[src/rtl/div_pkg.sv]
`default_nettype none
// ============================================================================
// Module      : div_pkg
// Description : Shared constants for the multi-cycle signed divider.
//               - DIV_WIDTH : default operand width
//               - S_IDLE / S_CALC / S_FIX : 2-bit controller state encoding
//               - DIV0_QUOT : quotient reported for a divide-by-zero
// Revision    : 1.0 - initial release
// ============================================================================
package div_pkg;

    localparam int DIV_WIDTH = 32;

    localparam logic [1:0] S_IDLE = 2'd0;
    localparam logic [1:0] S_CALC = 2'd1;
    localparam logic [1:0] S_FIX  = 2'd2;

    // All-ones quotient on divide-by-zero; replicated to the operand width
    // by the user, so only one bit of it is ever consulted.
    localparam logic [DIV_WIDTH-1:0] DIV0_QUOT = '1;

endpackage : div_pkg
`default_nettype wire

[src/rtl/div_step.sv]
`default_nettype none
// ============================================================================
// Module      : div_step
// Description : One combinational restoring-division iteration on unsigned
//               magnitudes. {rem,quo} is shifted left by one, the divisor
//               magnitude is trial-subtracted from the widened remainder, and
//               the difference is kept when it does not borrow.
// Ports       : i_rem  [WIDTH-1:0]  partial remainder
//               i_quo  [WIDTH-1:0]  partial quotient / remaining dividend bits
//               i_dvs  [WIDTH-1:0]  divisor magnitude (non-zero)
//               o_rem  [WIDTH-1:0]  next partial remainder
//               o_quo  [WIDTH-1:0]  next partial quotient
// Revision    : 1.0 - initial release
// ============================================================================
module div_step #(
    parameter int WIDTH = 32
) (
    input  logic [WIDTH-1:0] i_rem,
    input  logic [WIDTH-1:0] i_quo,
    input  logic [WIDTH-1:0] i_dvs,
    output logic [WIDTH-1:0] o_rem,
    output logic [WIDTH-1:0] o_quo
);

    logic [WIDTH:0] w_shifted;
    logic [WIDTH:0] w_diff;
    logic           w_borrow;

    // The remainder is always below the divisor, so the shifted value fits in
    // WIDTH+1 bits and the top bit of the WIDTH+1-bit difference is the borrow.
    assign w_shifted = {i_rem, i_quo[WIDTH-1]};
    assign w_diff    = w_shifted - {1'b0, i_dvs};
    assign w_borrow  = w_diff[WIDTH];

    assign o_rem = w_borrow ? w_shifted[WIDTH-1:0] : w_diff[WIDTH-1:0];
    assign o_quo = {i_quo[WIDTH-2:0], ~w_borrow};

endmodule : div_step
`default_nettype wire

[src/rtl/div_sequencer.sv]
`default_nettype none
// ============================================================================
// Module      : div_sequencer
// Description : Multi-cycle signed divider (truncating: quotient rounds
//               toward zero, remainder takes the dividend's sign). Operand
//               magnitudes are divided by a restoring shift-subtract datapath
//               over WIDTH cycles, then signs are applied in a fix-up cycle.
// Ports       : clk       system clock, rising edge
//               clr       synchronous active-high reset
//               start     request, only honoured while idle
//               dividend  [WIDTH-1:0] signed dividend, sampled on acceptance
//               divisor   [WIDTH-1:0] signed divisor, sampled on acceptance
//               busy      high while an operation is in flight
//               done      one-cycle pulse, z/dz valid from this cycle
//               dz        divide-by-zero flag of the last completed operation
//               z         [2*WIDTH-1:0] {remainder, quotient}, held
// Revision    : 1.0 - initial release
// ============================================================================
module div_sequencer
    import div_pkg::*;
#(
    parameter int WIDTH = DIV_WIDTH
) (
    input  logic               clk,
    input  logic               clr,
    input  logic               start,
    input  logic [WIDTH-1:0]   dividend,
    input  logic [WIDTH-1:0]   divisor,
    output logic               busy,
    output logic               done,
    output logic               dz,
    output logic [2*WIDTH-1:0] z
);

    localparam int CNT_W = $clog2(WIDTH) + 1;

    localparam logic [CNT_W-1:0] c_last_iter  = CNT_W'(WIDTH - 1);
    localparam logic [WIDTH-1:0] c_div0_quot  = {WIDTH{DIV0_QUOT[0]}};

    logic [1:0]         r_state;
    logic [CNT_W-1:0]   r_count;
    logic [WIDTH-1:0]   r_rem;
    logic [WIDTH-1:0]   r_quo;
    logic [WIDTH-1:0]   r_dvs;
    logic               r_neg_q;
    logic               r_neg_r;
    logic               r_div0;
    logic               r_busy;
    logic               r_done;
    logic               r_dz;
    logic [2*WIDTH-1:0] r_z;

    logic [WIDTH-1:0]   w_dvd_mag;
    logic [WIDTH-1:0]   w_dvs_mag;
    logic [WIDTH-1:0]   w_rem_next;
    logic [WIDTH-1:0]   w_quo_next;
    logic [WIDTH-1:0]   w_quo_fix;
    logic [WIDTH-1:0]   w_rem_fix;

    // Unsigned WIDTH-bit magnitudes: the most negative value maps onto its
    // own bit pattern, which read as unsigned is exactly 2^(WIDTH-1).
    assign w_dvd_mag = dividend[WIDTH-1] ? (~dividend + 1'b1) : dividend;
    assign w_dvs_mag = divisor[WIDTH-1]  ? (~divisor  + 1'b1) : divisor;

    div_step #(
        .WIDTH (WIDTH)
    ) u_step (
        .i_rem (r_rem),
        .i_quo (r_quo),
        .i_dvs (r_dvs),
        .o_rem (w_rem_next),
        .o_quo (w_quo_next)
    );

    // Sign fix-up. On divide-by-zero the dividend magnitude is still parked
    // in r_quo, so re-applying the dividend sign restores the original value.
    always_comb begin
        w_quo_fix = r_quo;
        w_rem_fix = r_rem;
        if (r_div0) begin
            w_quo_fix = c_div0_quot;
            w_rem_fix = r_neg_r ? ('0 - r_quo) : r_quo;
        end else begin
            w_quo_fix = r_neg_q ? ('0 - r_quo) : r_quo;
            w_rem_fix = r_neg_r ? ('0 - r_rem) : r_rem;
        end
    end

    always_ff @(posedge clk) begin
        if (clr) begin
            r_state <= S_IDLE;
            r_count <= '0;
            r_rem   <= '0;
            r_quo   <= '0;
            r_dvs   <= '0;
            r_neg_q <= 1'b0;
            r_neg_r <= 1'b0;
            r_div0  <= 1'b0;
            r_busy  <= 1'b0;
            r_done  <= 1'b0;
            r_dz    <= 1'b0;
            r_z     <= '0;
        end else begin
            r_done <= 1'b0;
            case (r_state)
                S_IDLE: begin
                    if (start) begin
                        r_quo   <= w_dvd_mag;
                        r_rem   <= '0;
                        r_dvs   <= w_dvs_mag;
                        r_neg_q <= dividend[WIDTH-1] ^ divisor[WIDTH-1];
                        r_neg_r <= dividend[WIDTH-1];
                        r_div0  <= (divisor == '0);
                        r_count <= '0;
                        r_busy  <= 1'b1;
                        r_state <= (divisor == '0) ? S_FIX : S_CALC;
                    end
                end
                S_CALC: begin
                    r_rem   <= w_rem_next;
                    r_quo   <= w_quo_next;
                    r_count <= r_count + 1'b1;
                    if (r_count == c_last_iter) begin
                        r_state <= S_FIX;
                    end
                end
                S_FIX: begin
                    r_z     <= {w_rem_fix, w_quo_fix};
                    r_dz    <= r_div0;
                    r_done  <= 1'b1;
                    r_busy  <= 1'b0;
                    r_state <= S_IDLE;
                end
                default: begin
                    r_busy  <= 1'b0;
                    r_state <= S_IDLE;
                end
            endcase
        end
    end

    assign busy = r_busy;
    assign done = r_done;
    assign dz   = r_dz;
    assign z    = r_z;

endmodule : div_sequencer
`default_nettype wire

[config.mk]
export PLATFORM = asap7
export DESIGN_NAME = div_sequencer
export DESIGN_NICKNAME = d
export VERILOG_FILES = /design/src/rtl/div_pkg.sv /design/src/rtl/div_step.sv /design/src/rtl/div_sequencer.sv
export SDC_FILE = /design/constraint.sdc
export NUM_CORES = 1
export LEC_CHECK = 0
export BUFFER_PORTS_ARGS = -buffer_cell BUFx2_ASAP7_75t_R
export CORE_AREA = 1 1 23 23.2
export CORNER = BC
export CTS_BUF_LIST = BUFx4_ASAP7_75t_R
export CTS_CLUSTER_DIAMETER = 8
export CTS_CLUSTER_SIZE = 12
export DETAILED_ROUTE_END_ITERATION = 7
export DIE_AREA = 0 0 24 24.2
export SYNTH_ARGS = -nofsm -noshare
export SYNTH_HDL_FRONTEND = slang
export SYNTH_SLANG_ARGS = --single-unit
export TNS_END_PERCENT = 1
[constraint.sdc]
# times in ps, capacitances in fF
create_clock -name clk -period 372 [get_ports clk]
set_input_delay 74.4 -clock clk [delete_from_list [all_inputs] [get_ports clk]]
set_output_delay 74.4 -clock clk [all_outputs]
set_load 1 [all_outputs]
[asap7_excerpts/config.mk]
# Excerpt of asap7/config.mk
# A value set with ?= is a default, which the design's own settings replace.
export DONT_USE_CELLS          = *x1p*_ASAP7* *xp*_ASAP7*
export DONT_USE_CELLS          += SDF* ICG*
export IO_PLACER_H             ?= M4
export IO_PLACER_V             ?= M5
export MIN_ROUTING_LAYER       ?= M2
export MIN_CLK_ROUTING_LAYER   ?= M4
export MAX_ROUTING_LAYER       ?= M7
[asap7_excerpts/tech.lef]
# Excerpt of asap7/lef/asap7_tech_1x_201209.lef
LAYER M1
  TYPE ROUTING ;
  DIRECTION VERTICAL ;
  PITCH 0.036 ;
  WIDTH 0.018 ;
END M1
LAYER M2
  TYPE ROUTING ;
  DIRECTION HORIZONTAL ;
  WIDTH 0.018 ;
  PITCH 0.045 0.036 ;
END M2
LAYER M3
  TYPE ROUTING ;
  DIRECTION VERTICAL ;
  PITCH 0.036 ;
  WIDTH 0.018 ;
END M3
LAYER M4
  TYPE ROUTING ;
  DIRECTION HORIZONTAL ;
  PITCH 0.048 ;
  WIDTH 0.024 ;
END M4
LAYER M5
  TYPE ROUTING ;
  DIRECTION VERTICAL ;
  PITCH 0.048 ;
  WIDTH 0.024 ;
END M5
LAYER M6
  TYPE ROUTING ;
  DIRECTION HORIZONTAL ;
  PITCH 0.064 ;
  WIDTH 0.032 ;
END M6
LAYER M7
  TYPE ROUTING ;
  DIRECTION VERTICAL ;
  PITCH 0.064 ;
  WIDTH 0.032 ;
  TYPE ROUTING ;
  DIRECTION VERTICAL ;
END M7
# Excerpt of asap7/lef/asap7sc7p5t_28_R_1x_220121a.lef
SITE asap7sc7p5t
  CLASS CORE ;
  SIZE 0.054 BY 0.270 ;
END asap7sc7p5t
[asap7_excerpts/setRC.tcl]
# Excerpt of asap7/setRC.tcl
# Resistance in kohm and capacitance in fF, per um of wire. Final timing uses extracted values instead.
set_layer_rc -layer M2 -resistance 4.62311E-02 -capacitance 1.84542E-01
set_layer_rc -layer M3 -resistance 3.63251E-02 -capacitance 1.53955E-01
set_layer_rc -layer M4 -resistance 2.03083E-02 -capacitance 1.89434E-01
set_layer_rc -layer M5 -resistance 1.93005E-02 -capacitance 1.71593E-01
set_layer_rc -layer M6 -resistance 1.18619E-02 -capacitance 1.76146E-01
set_layer_rc -layer M7 -resistance 1.25311E-02 -capacitance 1.47030E-01
set_wire_rc -signal -resistance 3.23151E-02 -capacitance 1.73323E-01
set_wire_rc -clock -resistance 5.13971E-02 -capacitance 1.44549E-01
[asap7_excerpts/cells.lib]
/* An excerpt, not the whole library; the values are those that the flow read. Cells: for some kinds
   of gate, the type with the most instances after synthesis of the first run. It also covers part
   of the worst setup path after layout of the first run. Delay tables are given for some arcs of
   that path, cut to the rows and columns near its slews and loads. Where several tables fit an
   arc's edges, the slowest sets its delay; tables that set no delay on this path are left out. The
   other tables are samples, cut to their first index points. All files have the units and
   conditions of the first. Everything else is left out. */
/* asap7/lib/NLDM/asap7sc7p5t_AO_RVT_FF_nldm_211120.lib.gz */
library (asap7sc7p5t_AO_RVT_FF_nldm_211120) {
  delay_model : table_lookup;
  capacitive_load_unit (1,ff);
  leakage_power_unit : "1pW";
  time_unit : "1ps";
  voltage_unit : "1V";
  nom_temperature : 0;
  nom_voltage : 0.77;
  operating_conditions (PVT_0P77V_0C) {
    process : 1;
    temperature : 0;
    voltage : 0.77;
  }
  lu_table_template (delay_template_7x7_x1) {
    variable_1 : input_net_transition;
    variable_2 : total_output_net_capacitance;
  }
  cell (AO21x1_ASAP7_75t_R) {
    area : 0.08748;
    leakage_power () {
      value : 82.0151;
    }
    pin (Y) {
      direction : output;
      function : "(A1 * A2) + (B)";
    }
    pin (A1) {
      direction : input;
      capacitance : 0.620008;
    }
    pin (A2) {
      direction : input;
      capacitance : 0.634173;
    }
    pin (B) {
      direction : input;
      capacitance : 0.634463;
    }
  }
  cell (AO32x1_ASAP7_75t_R) {
    area : 0.11664;
    pin (Y) {
      direction : output;
      function : "(A1 * A2 * A3) + (B1 * B2)";
      timing () {
        related_pin : "A2";
        timing_sense : positive_unate;
        timing_type : combinational;
        when : "(A1 * A3 * !B1 * !B2)";
        cell_rise (delay_template_7x7_x1) {
          index_1 ("5, 10");
          index_2 ("0.72, 1.44");
          values ( \
            "16.8222, 19.3459", \
            "17.8329, 20.3579" \
          );
        }
      }
    }
    pin (A1) {
      direction : input;
      capacitance : 0.555933;
    }
    pin (A2) {
      direction : input;
      capacitance : 0.469737;
    }
    pin (A3) {
      direction : input;
      capacitance : 0.517448;
    }
    pin (B1) {
      direction : input;
      capacitance : 0.485909;
    }
    pin (B2) {
      direction : input;
      capacitance : 0.443089;
    }
  }
}
/* asap7/lib/NLDM/asap7sc7p5t_INVBUF_RVT_FF_nldm_220122.lib.gz */
library (asap7sc7p5t_INVBUF_RVT_FF_nldm_211120) {
  lu_table_template (delay_template_7x7_x1) {
    variable_1 : input_net_transition;
    variable_2 : total_output_net_capacitance;
  }
  cell (BUFx6f_ASAP7_75t_R) {
    area : 0.1458;
    pin (Y) {
      direction : output;
      function : "A";
      timing () {
        related_pin : "A";
        timing_sense : positive_unate;
        timing_type : combinational;
        cell_rise (delay_template_7x7_x1) {
          index_1 ("10, 20, 40");
          index_2 ("23.04, 46.08");
          values ( \
            "22.7503, 33.1754", \
            "25.3504, 35.7968", \
            "28.9429, 39.4394" \
          );
        }
      }
    }
    pin (A) {
      direction : input;
      capacitance : 1.33316;
    }
  }
  cell (INVx1_ASAP7_75t_R) {
    area : 0.04374;
    leakage_power () {
      value : 32.6162;
    }
    pin (Y) {
      direction : output;
      function : "!A";
      timing () {
        related_pin : "A";
        timing_sense : negative_unate;
        timing_type : combinational;
        cell_rise (delay_template_7x7_x1) {
          index_1 ("10, 20");
          index_2 ("2.88, 5.76, 11.52");
          values ( \
            "12.5882, 20.1878, 35.2695", \
            "16.0743, 23.6779, 38.7117" \
          );
        }
      }
    }
    pin (A) {
      direction : input;
      capacitance : 0.683716;
    }
  }
}
/* asap7/lib/NLDM/asap7sc7p5t_SIMPLE_RVT_FF_nldm_211120.lib.gz */
library (asap7sc7p5t_SIMPLE_RVT_FF_nldm_250407) {
  lu_table_template (delay_template_7x7) {
    variable_1 : input_net_transition;
    variable_2 : total_output_net_capacitance;
  }
  power_lut_template (power_template_7x7) {
    variable_1 : input_transition_time;
    variable_2 : total_output_net_capacitance;
  }
  cell (MAJx2_ASAP7_75t_R) {
    area : 0.13122;
    pin (Y) {
      direction : output;
      function : "(A * B) + (A * C) + (B * C)";
      timing () {
        related_pin : "C";
        timing_sense : positive_unate;
        timing_type : combinational;
        when : "(!A * B)";
        cell_fall (delay_template_7x7) {
          index_1 ("5, 10, 20, 40");
          index_2 ("1.44, 2.88");
          values ( \
            "19.4787, 22.0238", \
            "20.8327, 23.3755", \
            "23.2751, 25.8125", \
            "27.2151, 29.8201" \
          );
        }
      }
    }
    pin (A) {
      direction : input;
      capacitance : 0.660089;
    }
    pin (B) {
      direction : input;
      capacitance : 1.2507;
    }
    pin (C) {
      direction : input;
      capacitance : 1.07706;
    }
  }
  cell (OR3x1_ASAP7_75t_R) {
    area : 0.08748;
    pin (Y) {
      direction : output;
      function : "(A) + (B) + (C)";
      timing () {
        related_pin : "B";
        timing_sense : positive_unate;
        timing_type : combinational;
        cell_rise (delay_template_7x7) {
          index_1 ("20, 40, 80, 160");
          index_2 ("0.72, 1.44");
          values ( \
            "14.0867, 16.209", \
            "16.8454, 18.9615", \
            "20.1797, 22.368", \
            "23.7771, 26.1307" \
          );
        }
      }
    }
    pin (A) {
      direction : input;
      capacitance : 0.653695;
    }
    pin (B) {
      direction : input;
      capacitance : 0.613187;
    }
    pin (C) {
      direction : input;
      capacitance : 0.646268;
    }
  }
  cell (XNOR2x2_ASAP7_75t_R) {
    area : 0.16038;
    cell_leakage_power : 154.365;
    leakage_power () {
      value : 154.365;
    }
    pin (Y) {
      direction : output;
      function : "(A * B) + (!A * !B)";
      internal_power () {
        related_pin : "B";
        rise_power (power_template_7x7) {
          index_1 ("5, 10");
          index_2 ("1.44, 2.88, 5.76");
          values ( \
            "1.28126, 1.30148, 1.31864", \
            "1.26902, 1.28803, 1.30624" \
          );
        }
      }
    }
    pin (A) {
      direction : input;
      capacitance : 1.08224;
    }
    pin (B) {
      direction : input;
      capacitance : 1.01434;
    }
  }
  cell (XOR2x2_ASAP7_75t_R) {
    area : 0.16038;
    pin (Y) {
      direction : output;
      function : "(A * !B) + (!A * B)";
      timing () {
        related_pin : "B";
        timing_sense : non_unate;
        timing_type : combinational;
        cell_rise (delay_template_7x7) {
          index_1 ("10, 20");
          index_2 ("2.88, 5.76, 11.52");
          values ( \
            "28.0178, 32.4869, 40.5247", \
            "30.9757, 35.4471, 43.4804" \
          );
        }
      }
    }
    pin (A) {
      direction : input;
      capacitance : 0.995826;
    }
    pin (B) {
      direction : input;
      capacitance : 1.08174;
    }
  }
}
/* asap7/lib/NLDM/asap7sc7p5t_SEQ_RVT_FF_nldm_220123.lib */
library (asap7sc7p5t_SEQ_RVT_FF_nldm_220123) {
  lu_table_template (delay_template_7x7) {
    variable_1 : input_net_transition;
    variable_2 : total_output_net_capacitance;
  }
  power_lut_template (passive_power_template_7x1) {
    variable_1 : input_transition_time;
  }
  cell (DFFHQNx1_ASAP7_75t_R) {
    area : 0.2916;
    leakage_power () {
      value : 150.698;
    }
    pin (QN) {
      direction : output;
      function : "IQN";
      timing () {
        related_pin : "CLK";
        timing_sense : non_unate;
        timing_type : rising_edge;
        cell_fall (delay_template_7x7) {
          index_1 ("20, 40");
          index_2 ("0.72, 1.44");
          values ( \
            "36.461, 40.0331", \
            "40.3932, 43.9543" \
          );
        }
      }
    }
    pin (CLK) {
      direction : input;
      capacitance : 0.52201;
      internal_power () {
        when : "(!D * !QN)";
        fall_power (passive_power_template_7x1) {
          index_1 ("5, 10, 20");
          values ( \
            "0.729938, 0.724046, 0.718802" \
          );
        }
      }
    }
    pin (D) {
      direction : input;
      capacitance : 0.62135;
    }
    ff (IQN,IQNN) {
      clocked_on : "CLK";
      next_state : "!D";
    }
  }
}
# Cells and area after synthesis of the first run, for the excerpt's cell types

Instances and area:

| library cell     | number | area (µm²) |
|---|---|---|
| DFFHQNx1         | 174    | 50.738 |
| XNOR2x2          | 166    | 26.623 |
| AO21x1           | 149    | 13.035 |
| INVx1            | 146    | 6.386 |
| OR3x1            | 62     | 5.424 |
| XOR2x2           | 37     | 5.934 |
| AO32x1           | 29     | 3.383 |
| MAJx2            | 20     | 2.624 |
| other types (25) | 769    | 77.522 |
| all cells        | 1552   | 191.669 |

# Cell delays on the worst setup path of the routed design of the first run

Extracted parasitics: loads include the wires, and delays are computed at the effective capacitance, not at the whole load.

Path kind: register to register
Launch clock arrival: 60.3 ps

Arc by arc:

| library cell | timing arc | transitions  | wire delay to the input (ps) | input transition (ps) | load (fF) | arc delay (ps) | output arrival (ps) |
|---|---|---|---|---|---|---|---|
| DFFHQNx1     | CLK to QN  | rise to fall | 0.0                          | 22.3                  | 1.36      | 40.1           | 100.4 |
| INVx1        | A to Y     | fall to rise | 0.1                          | 16.8                  | 3.03      | 15.3           | 115.8 |
| NAND2x1      | B to Y     | rise to fall | 0.2                          | 21.8                  | 1.69      | 10.8           | 126.8 |
| FAx1         | CI to CON  | fall to rise | 0.1                          | 14.2                  | 1.91      | 22.6           | 149.5 |
| INVx1        | A to Y     | rise to fall | 0.1                          | 38.3                  | 1.11      | 11.1           | 160.7 |
| MAJx2        | C to Y     | fall to fall | 0.1                          | 13.9                  | 1.20      | 21.3           | 182.1 |
| MAJx2        | C to Y     | fall to fall | 0.1                          | 8.5                   | 2.31      | 21.9           | 204.0 |
| AO21x1       | A1 to Y    | fall to fall | 0.2                          | 11.7                  | 3.22      | 22.9           | 227.1 |
| AO31x2       | A2 to Y    | fall to fall | 0.4                          | 19.7                  | 4.45      | 21.2           | 248.7 |
| AO21x1       | A2 to Y    | fall to fall | 0.7                          | 15.3                  | 2.70      | 21.6           | 271.1 |
| AO21x1       | A1 to Y    | fall to fall | 0.2                          | 17.0                  | 2.40      | 22.3           | 293.6 |
| XOR2x2       | B to Y     | fall to rise | 0.3                          | 15.7                  | 5.78      | 33.6           | 327.5 |
| BUFx6f       | A to Y     | rise to rise | 1.6                          | 23.3                  | 25.83     | 22.8           | 351.9 |
| OR3x1        | B to Y     | rise to rise | 8.1                          | 40.7                  | 0.56      | 16.4           | 376.3 |
| AO32x1       | A2 to Y    | rise to rise | 0.0                          | 6.5                   | 0.69      | 17.0           | 393.4 |

Data arrival time: 393.4 ps
Required time: 422.2 ps
Slack: 28.7 ps

==> summary by stage, run 1 <==
Outcome
The flow ran to the end, and the final reports show no timing, DRC or antenna violations.

Clocking
The clock passes through at most 2 buffers. The H-tree was split into 4 levels. CTS placed an instance of BUFx4 at the clock tree root. For this design, the CTS-stage hold fixing added 0 buffers. For this design, the sink count on the clock tree is 174. TritonCTS built the clock tree. After clock tree synthesis, the repair step resized 0 gates. The TritonCTS buffer count is 17. The count of buffers added by post-CTS timing repair for setup is 0. The CTS clock-pin slew for the worst setup and hold paths is 23 ps.

The insertion delay of the later-clocked pin in the worst-skew pair is 61 ps.

Power
The proportion of power drawn by the clock network is 21.1%. In this run the power density over the cells is 9820 nW/um^2. Per report_power, the sequential group accounts for 41.5% of the total. Per report_power, the combinational group accounts for 37.4% of the total. IR analysis of the VDD net gives a maximum drop of 3860 uV. The internal power is 1330 uW.

The total power of the final layout is 2030 uW. The analysis attributes to cell leakage a power of 0.147 uW. In this run switching power makes up 34.5% of total power. The reported net switching power is 699 uW.

Die
For this configuration, the core starts out at a cell density of 40.0%. In this run the standard cell core region covers 479 um^2. The standard-cell row count is 81. The die outline height is 24.2 um. 134 I/O pins were placed. The die width is 24 um. The die covers 581 um^2.

Flow run
The total of max-cap violations is 0.

Timing
The post-route clock skew is 4.83 ps. Setup repair after global routing left no endpoint under its margin. The relative max-transition margin is 42.1%. The final cycle utilization of the critical path is 92.3%.

Adding up every negative setup slack in the final design gives 0 ps. The highest attainable clock frequency is 2910 MHz. Setup violations remaining at the end of the flow were counted as 0.

The transition time of the tightest slew-check pin is 185 ps. Subtracting the final worst setup slack from the clock period gives 343 ps. The number of failing hold endpoints at the final stage is 0. The final-report max-slew violation count is 0.

Route
The detailed-route DRC error count is 0. The total routed wire length on the M2 layer is 1980 um. The routed layout has 14,300 vias. The wire length on M3 is 2130 um. The remaining antenna violation count after routing is 0. The first detailed-routing pass ran for 4 iterations. The routed design has 4600 um of wire. The mean routed wirelength per cell is 2.54 um.

After detailed routing, the number of vias per cell comes to 7.87. Wire segments on M4 add up to 363 um in the final route. The starting DRC count in detailed routing is 355.

Placement
The placed wire-length estimate is 3540 um. The placed instances occupy a cell area of 203 um^2. In this run the tool buffered the top-level ports with 133 buffer cells. The number of cells in the design after placement is 1,782. At the end of routability-driven placement, the weighted congestion stood at 0.573.

Yosys
Summing the areas of all compound-gate instances in the mapped netlist gives 27.5% of the synthesized area. The number of storage elements in the synthesis netlist is 174. The sequential element share of the synthesized area is 26.5%. After Yosys synthesis, and, or, nand and nor cells account for 19.3% of the synthesized area. The post-synthesis xor/xnor area fraction is 17.0%.

The adder-cell area share of the yosys netlist is 1.48%. Counting distinct cell types in the post-synthesis netlist gives 33. The largest family of logic cells by synthesized area is compound AO/OA/AOI/OAI gates. After synthesis the cells add up to 192 um^2. For this run, the number of Yosys warnings is 1. Counting every net in the synthesized netlist gives 1,620. The fraction of registers with async set or reset after synthesis is 0%. A synthesized cell averages 0.123 um^2. Synthesis produced a netlist whose cell count is 1,552. The most used flip-flop cell after synthesis is DFFHQNx1.

Critical path
The register-to-register setup slack is 29 ps. Along the worst path, the maximum fanout reaches 24. The worst-path cell with the longest stage delay is DFFHQNx1. The critical path start-end classification is flop to flop. On the worst path, the slowest cell contributes a delay of 40 ps. Counting cells, the worst reg-to-reg path comes to 14.

Tracing the worst setup path back leads to its startpoint at r_dvs[0]$_SDFFE_PP0P_. STA classifies the critical path endpoint as a flop. The critical path goes through INVx1, NAND2x1, FAx1, INVx1, MAJx2, MAJx2, AO21x1, AO31x2, AO21x1, AO21x1, XOR2x2, BUFx6f, OR3x1, AO32x1. The most numerous cell on the critical path is AO21x1. The worst setup path is launched from a flop.

The critical path ends at r_rem[10]$_SDFFE_PP0P_. The signal arrival time at the worst endpoint is 393 ps. The launching point of the worst reg2reg path is r_dvs[0]$_SDFFE_PP0P_. The required time of the critical path is 422 ps. The capture instance of the worst register-to-register path is r_rem[10]$_SDFFE_PP0P_.

Worst hold path
In this run the worst hold path is classified as primary input to flop.

Global route
The global-route wire length before repair is 6910 um. Global routing used 9.38% of the available tracks. Entering global routing, the biggest net connects 81 pins.

Global routing finished with a remaining overflow of 0. The number of global-route vias before repair came to 12,500.

Layout
Once layout is complete, the cells apart from fillers number 1,813. Counting the fill cells in the layout gives 2,444. 0 antenna diodes ended up in the layout. At the end of the flow, the number of nets in the layout was 1,707. The growth of design area from synthesis to finish is 7.77%. The final design utilization is 43.1%. The layout cell share with drive strength beyond 1 is 44.6%. The finished cells cover 207 um^2.
per-stage QoR:
step / setup slack [ps] / hold slack (ps)
global placement: -16.5 / 40.7
floorplan: -4.87 / 39.0
finish: 28.7 / 34.2
CTS: 31.4 / 30.3
global route: 15.4 / 29.1
detailed placement: -18.5 / 40.8
synth_stat cells, drive strengths merged, types with 2 or more instances:
| cell | count | area share (%) |
|---|---|---|
| DFFHQN | 174 | 26 |
| XNOR2 | 166 | 14 |
| AO21 | 149 | 6.8 |
| INV | 146 | 3.3 |
| BUF | 129 | 4.9 |
| AND2 | 99 | 4.5 |
| NAND2 | 82 | 3.7 |
| OA211 | 72 | 4.4 |
| OR3 | 62 | 2.8 |
| AND3 | 61 | 2.8 |
| OR2 | 54 | 2.5 |
| AO221 | 52 | 4.0 |
| OA21 | 52 | 2.8 |
| XOR2 | 37 | 3.1 |
| OAI21 | 34 | 2.1 |
| AO32 | 29 | 1.8 |
| OAI22 | 26 | 2.0 |
| AOI21 | 20 | 1.2 |
| MAJ | 20 | 1.4 |
| NOR2 | 20 | 0.91 |
| AND4 | 18 | 0.96 |
| AOI211 | 16 | 1.5 |
| OR4 | 8 | 0.43 |
| OR5 | 8 | 0.49 |
| AO22 | 7 | 0.48 |
| OA22 | 3 | 0.23 |
| AND5 | 2 | 0.12 |
state kept, by name (all words and copies together), names as in the netlist:
signal	cells
z	64
r_dvs	32
r_quo	32
r_rem	32
r_count	6
r_state	2
busy	1
done	1
dz	1
r_div0	1
r_neg_q	1
r_neg_r	1
kinds of logic after synthesis:
logic type / Yosys count
compound gates: 464
buf+inv: 275
fa+ha+maj: 21
simple gates: 415
xor+xnor: 203
flops: 174
layout make-up:
class / instances / area, um^2 / area share [%]
clock inverters: 14 / 2.13 / 1.03
repair buffers: 197 / 15.6 / 7.57
well taps: 162 / 4.72 / 2.29
inverters: 146 / 6.39 / 3.09
clock buffers: 17 / 1.74 / 0.840
flip-flops and latches: 174 / 50.8 / 24.6
multi-input cells: 1103 / 125 / 60.6
power by group through the flow:
stage          clock network (uW)  registers [uW]  logic [uW]
2_1_floorplan                   0             833         679
3_3_place_gp                    0             870         752
3_5_place_dp                    0             871         755
4_1_cts                       435             842         756
5_1_grt                       453             847         786
6_report                      428             842         757
layout by cell type, fill, tap and decap left out, drive strengths merged, types with 26 or more instances in the layout:
cell type / n
OR3: 62
OAI22: 26
BUF: 214
NAND2: 82
OR2: 54
AO21: 149
OA21: 52
INV: 156
XOR2: 37
AND2: 99
DFFHQN: 174
AND3: 61
AO32: 29
XNOR2: 166
OA211: 72
AO221: 52
OAI21: 34
worst max-delay path: cells and delay by family, from the launching register on:
family / cells / cell delay, ps
buffers and inverters: 3 / 49
AND/OR/NAND/NOR: 2 / 27
adder cells (fa/ha/maj): 3 / 66
AO/OA/AOI/OAI: 5 / 105
flip-flops: 1 / 40
XOR/XNOR: 1 / 34
per-layer routing:
metal	vias to the layer above	GRT usage (%)	part of all wire (%)
M4	90	2.69	7.9
M5	0	2.32	2.8
M2	7941	23.1	43
M1	5545	-	-
M3	692	17.7	46
M7	-	0	0
M6	0	0	0
worst min-delay path by stage:
stage | depth (start not counted) | from | endpoint | slack (ps)
finish | 3 | dividend[30] | r_quo[31]$_SDFFE_PP0P_ | 34
global route | 3 | dividend[30] | r_quo[31]$_SDFFE_PP0P_ | 29
CTS | 3 | dividend[30] | r_quo[31]$_SDFFE_PP0P_ | 30
detailed placement | 1 | z[35]$_SDFFE_PP0P_ | z[35]$_SDFFE_PP0P_ | 41
global placement | 1 | z[35]$_SDFFE_PP0P_ | z[35]$_SDFFE_PP0P_ | 41
floorplan | 1 | z[34]$_SDFFE_PP0P_ | z[34]$_SDFFE_PP0P_ | 39
Power figures use the tool's default switching activity.
==> inputs of run 2 (changes only) <==
--- a/config.mk
+++ b/config.mk
@@ -5,7 +5,6 @@
 export SDC_FILE = /design/constraint.sdc
 export NUM_CORES = 1
 export LEC_CHECK = 0
-export BUFFER_PORTS_ARGS = -buffer_cell BUFx2_ASAP7_75t_R
 export CORE_AREA = 1 1 23 23.2
 export CORNER = BC
 export CTS_BUF_LIST = BUFx4_ASAP7_75t_R
@@ -13,6 +12,7 @@
 export CTS_CLUSTER_SIZE = 12
 export DETAILED_ROUTE_END_ITERATION = 7
 export DIE_AREA = 0 0 24 24.2
+export DONT_BUFFER_PORTS = 1
 export SYNTH_ARGS = -nofsm -noshare
 export SYNTH_HDL_FRONTEND = slang
 export SYNTH_SLANG_ARGS = --single-unit
==> summary by stage, run 2 (synthesis results as in run 1) <==
Clocking
The CTS tree is done. The count of H-tree levels built during CTS is 4 (unchanged). The number of cells upsized or downsized after cts is 0 (unchanged).

The count of buffers added by post-CTS timing repair for setup was 0 (unchanged). The CTS clock-pin slew for the worst setup and hold paths was 23 ps (about the same). The tree is rooted in a BUFx4.

The clock net sink count was 174 (unchanged). The total of hold buffers inserted after clock tree synthesis is 0 (unchanged). The insertion delay of the later-clocked pin in the worst-skew pair is 64 ps (+3 ps). The TritonCTS buffer count is 17 (unchanged). The number of buffers on the longest clock path is 2 (unchanged).

Route
The detailed-route DRC error count is 0 (unchanged). The count of TritonRoute iterations in the first routing pass is 4 (unchanged). The mean routed wirelength per cell is 2.79 um (+9.8%). The starting DRC count in detailed routing came to 321 (-9.6%). The number of vias after detailed routing came to 13,600 (-4.4%).

The wire length after detailed routing is 4630 um (+0.50%). The ratio of routed vias to standard cells was 8.22 (+4.4%). The remaining antenna violation count after routing is 0 (unchanged).

Critical path
On the critical path, the stage with the largest delay is an instance of DFFHQNx1. The launching element type of the critical path is a flop. The stage delay of the slowest cell on the critical path was 40 ps (about the same).

The signal on the critical path passes through INVx1, NAND2x1, FAx1, INVx1, MAJx2, MAJx2, AO21x1, AO31x2, AO21x1, AO21x1, XOR2x2, BUFx6f, OR3x1, AO32x1. The required time of the critical path is 425 ps (+3 ps). The signal arrival time at the worst endpoint is 396 ps (+2 ps).

By instance count, the cell type seen most on the critical path is AO21x1. The critical path's top delay family is compound AO/OA/AOI/OAI gates. The worst path buffer plus inverter count is 3 (unchanged). The type of element capturing the critical path is a flop. The critical path start-end classification is flop to flop. The peak fanout along the critical path was 29 (+21%).

Global route
The number of global-route vias before repair is 12,000 (-4.0%). The total grt overflow is 0 (unchanged). The global-route wire length before repair is 6890 um (-0.39%).

The global-route usage over all layers is 9.51% (+0.13 points). The pin count of the biggest net entering global routing is 81 (unchanged).

Flow run
The total of max-cap violations is 0 (unchanged).

Timing
The final-report max-slew violation count is 0 (unchanged). The relative max-transition margin came to 47.0% (+5.0 points). The highest attainable clock frequency is 2920 MHz (+0.17%). The number of failing hold endpoints at the final stage was 0 (unchanged). The post-route clock skew came to 6.71 ps (+1.89 ps). The final-report setup violation count is 0 (unchanged). The final critical path time including I/O delays and setup is 343 ps (-0.576 ps). The transition time of the tightest slew-check pin was 169 ps (-15.9 ps). Setup repair after global routing left no endpoint under its margin.

The final cycle utilization of the critical path was 92.1% (-0.15 points). The final total negative setup slack was 0 ps (unchanged).

Layout
The number of nets in the layout is 1,554 (-9.0%). The top cell types in the final layout, fill and taps aside, are DFFHQNx1 (173), XNOR2x2 (166), AO21x1 (149). The most common cell after layout, fill and taps aside is DFFHQNx1. The total non-filler cell area in the finished layout is 195 um^2 (-5.7%). The layout cell share with drive strength beyond 1 was 38.9% (-5.7 points). The number of flip-flops under the largest register name is 64 (unchanged). The number of inserted diodes is 0 (unchanged). The growth of design area from synthesis to finish is 1.64%.

Die
The die footprint is 581 um^2 (unchanged). The die outline height was 24.2 um (unchanged). The area inside the core boundary is 479 um^2 (unchanged). The die width came to 24 um (unchanged).

The number of top-level pins is 134 (unchanged). The effective utilization at floorplan came to 40.0% (unchanged). The standard-cell row count is 81 (unchanged).

Placement
The count of input and output buffers is 0 (-100%). The placed wire-length estimate is 3570 um (+0.78%). The post-detailed-placement cell area is 191 um^2 (-5.7%). The last weighted congestion value of the routability-driven placer was 0.586 (+2.3%).

Worst hold path
The worst hold path belongs to the class primary input to flop.

Power
The power density normalized to cell area is 10,100 nW/um^2 (+3.1%). The peak supply drop is 5170 uV (+34%). The total leakage power is 0.138 uW (-6.1%).

The total power of the final layout is 1970 uW (-2.8%).

Outcome
The run finished with clean final reports.
run 2: metal layers:
layer,vias up,wire (um),track usage [%]
M1,5238,-,-
M3,711,2100,17.7
M6,0,0,0
M4,109,437,3.61
M2,7579,1930,22.7
M7,-,0,0
M5,0,154,2.64
run 2: final cells by class:
class | count | area, um^2
flip-flops and latches | 174 | 50.8
inverters | 146 | 6.39
well taps | 162 | 4.72
multi-input cells | 1103 | 125
repair buffers | 44 | 4.08
fillers | 2430 | 285
clock inverters | 13 | 1.92
clock buffers | 17 | 1.74
run 2: report_power, final:
part | leakage, uW | switching, uW | internal [uW]
clock | 0.00233 | 293 | 137
sequential | 0.0285 | 75.8 | 768
combinational | 0.107 | 304 | 393
run 2: metrics by stage:
stage          cells  hold WS [ps]  worst slack [ps]  util (%)
4_1_cts         1659          7.71              32.1      40.6
5_1_grt         1659          3.16              19.6      40.6
2_1_floorplan   1552          39.0             -4.87         -
3_5_place_dp    1629          40.9             -7.64      39.9
6_report        1659          11.3              29.3      40.6
3_3_place_gp    1629          40.9             -6.85      39.9
run 2: worst paths after layout:
| check | startpoint | end | slack [ps] | depth (start not counted) |
|---|---|---|---|---|
| hold reg to reg | z[34]$_SDFFE_PP0P_ | z[34]$_SDFFE_PP0P_ | 41 | 1 |
| setup reg to reg | r_dvs[0]$_SDFFE_PP0P_ | r_rem[5]$_SDFFE_PP0P_ | 29 | 14 |
| hold / removal | clr | z[0]$_SDFFE_PP0P_ | 11 | 1 |
| setup / recovery | r_dvs[0]$_SDFFE_PP0P_ | r_rem[5]$_SDFFE_PP0P_ | 29 | 14 |
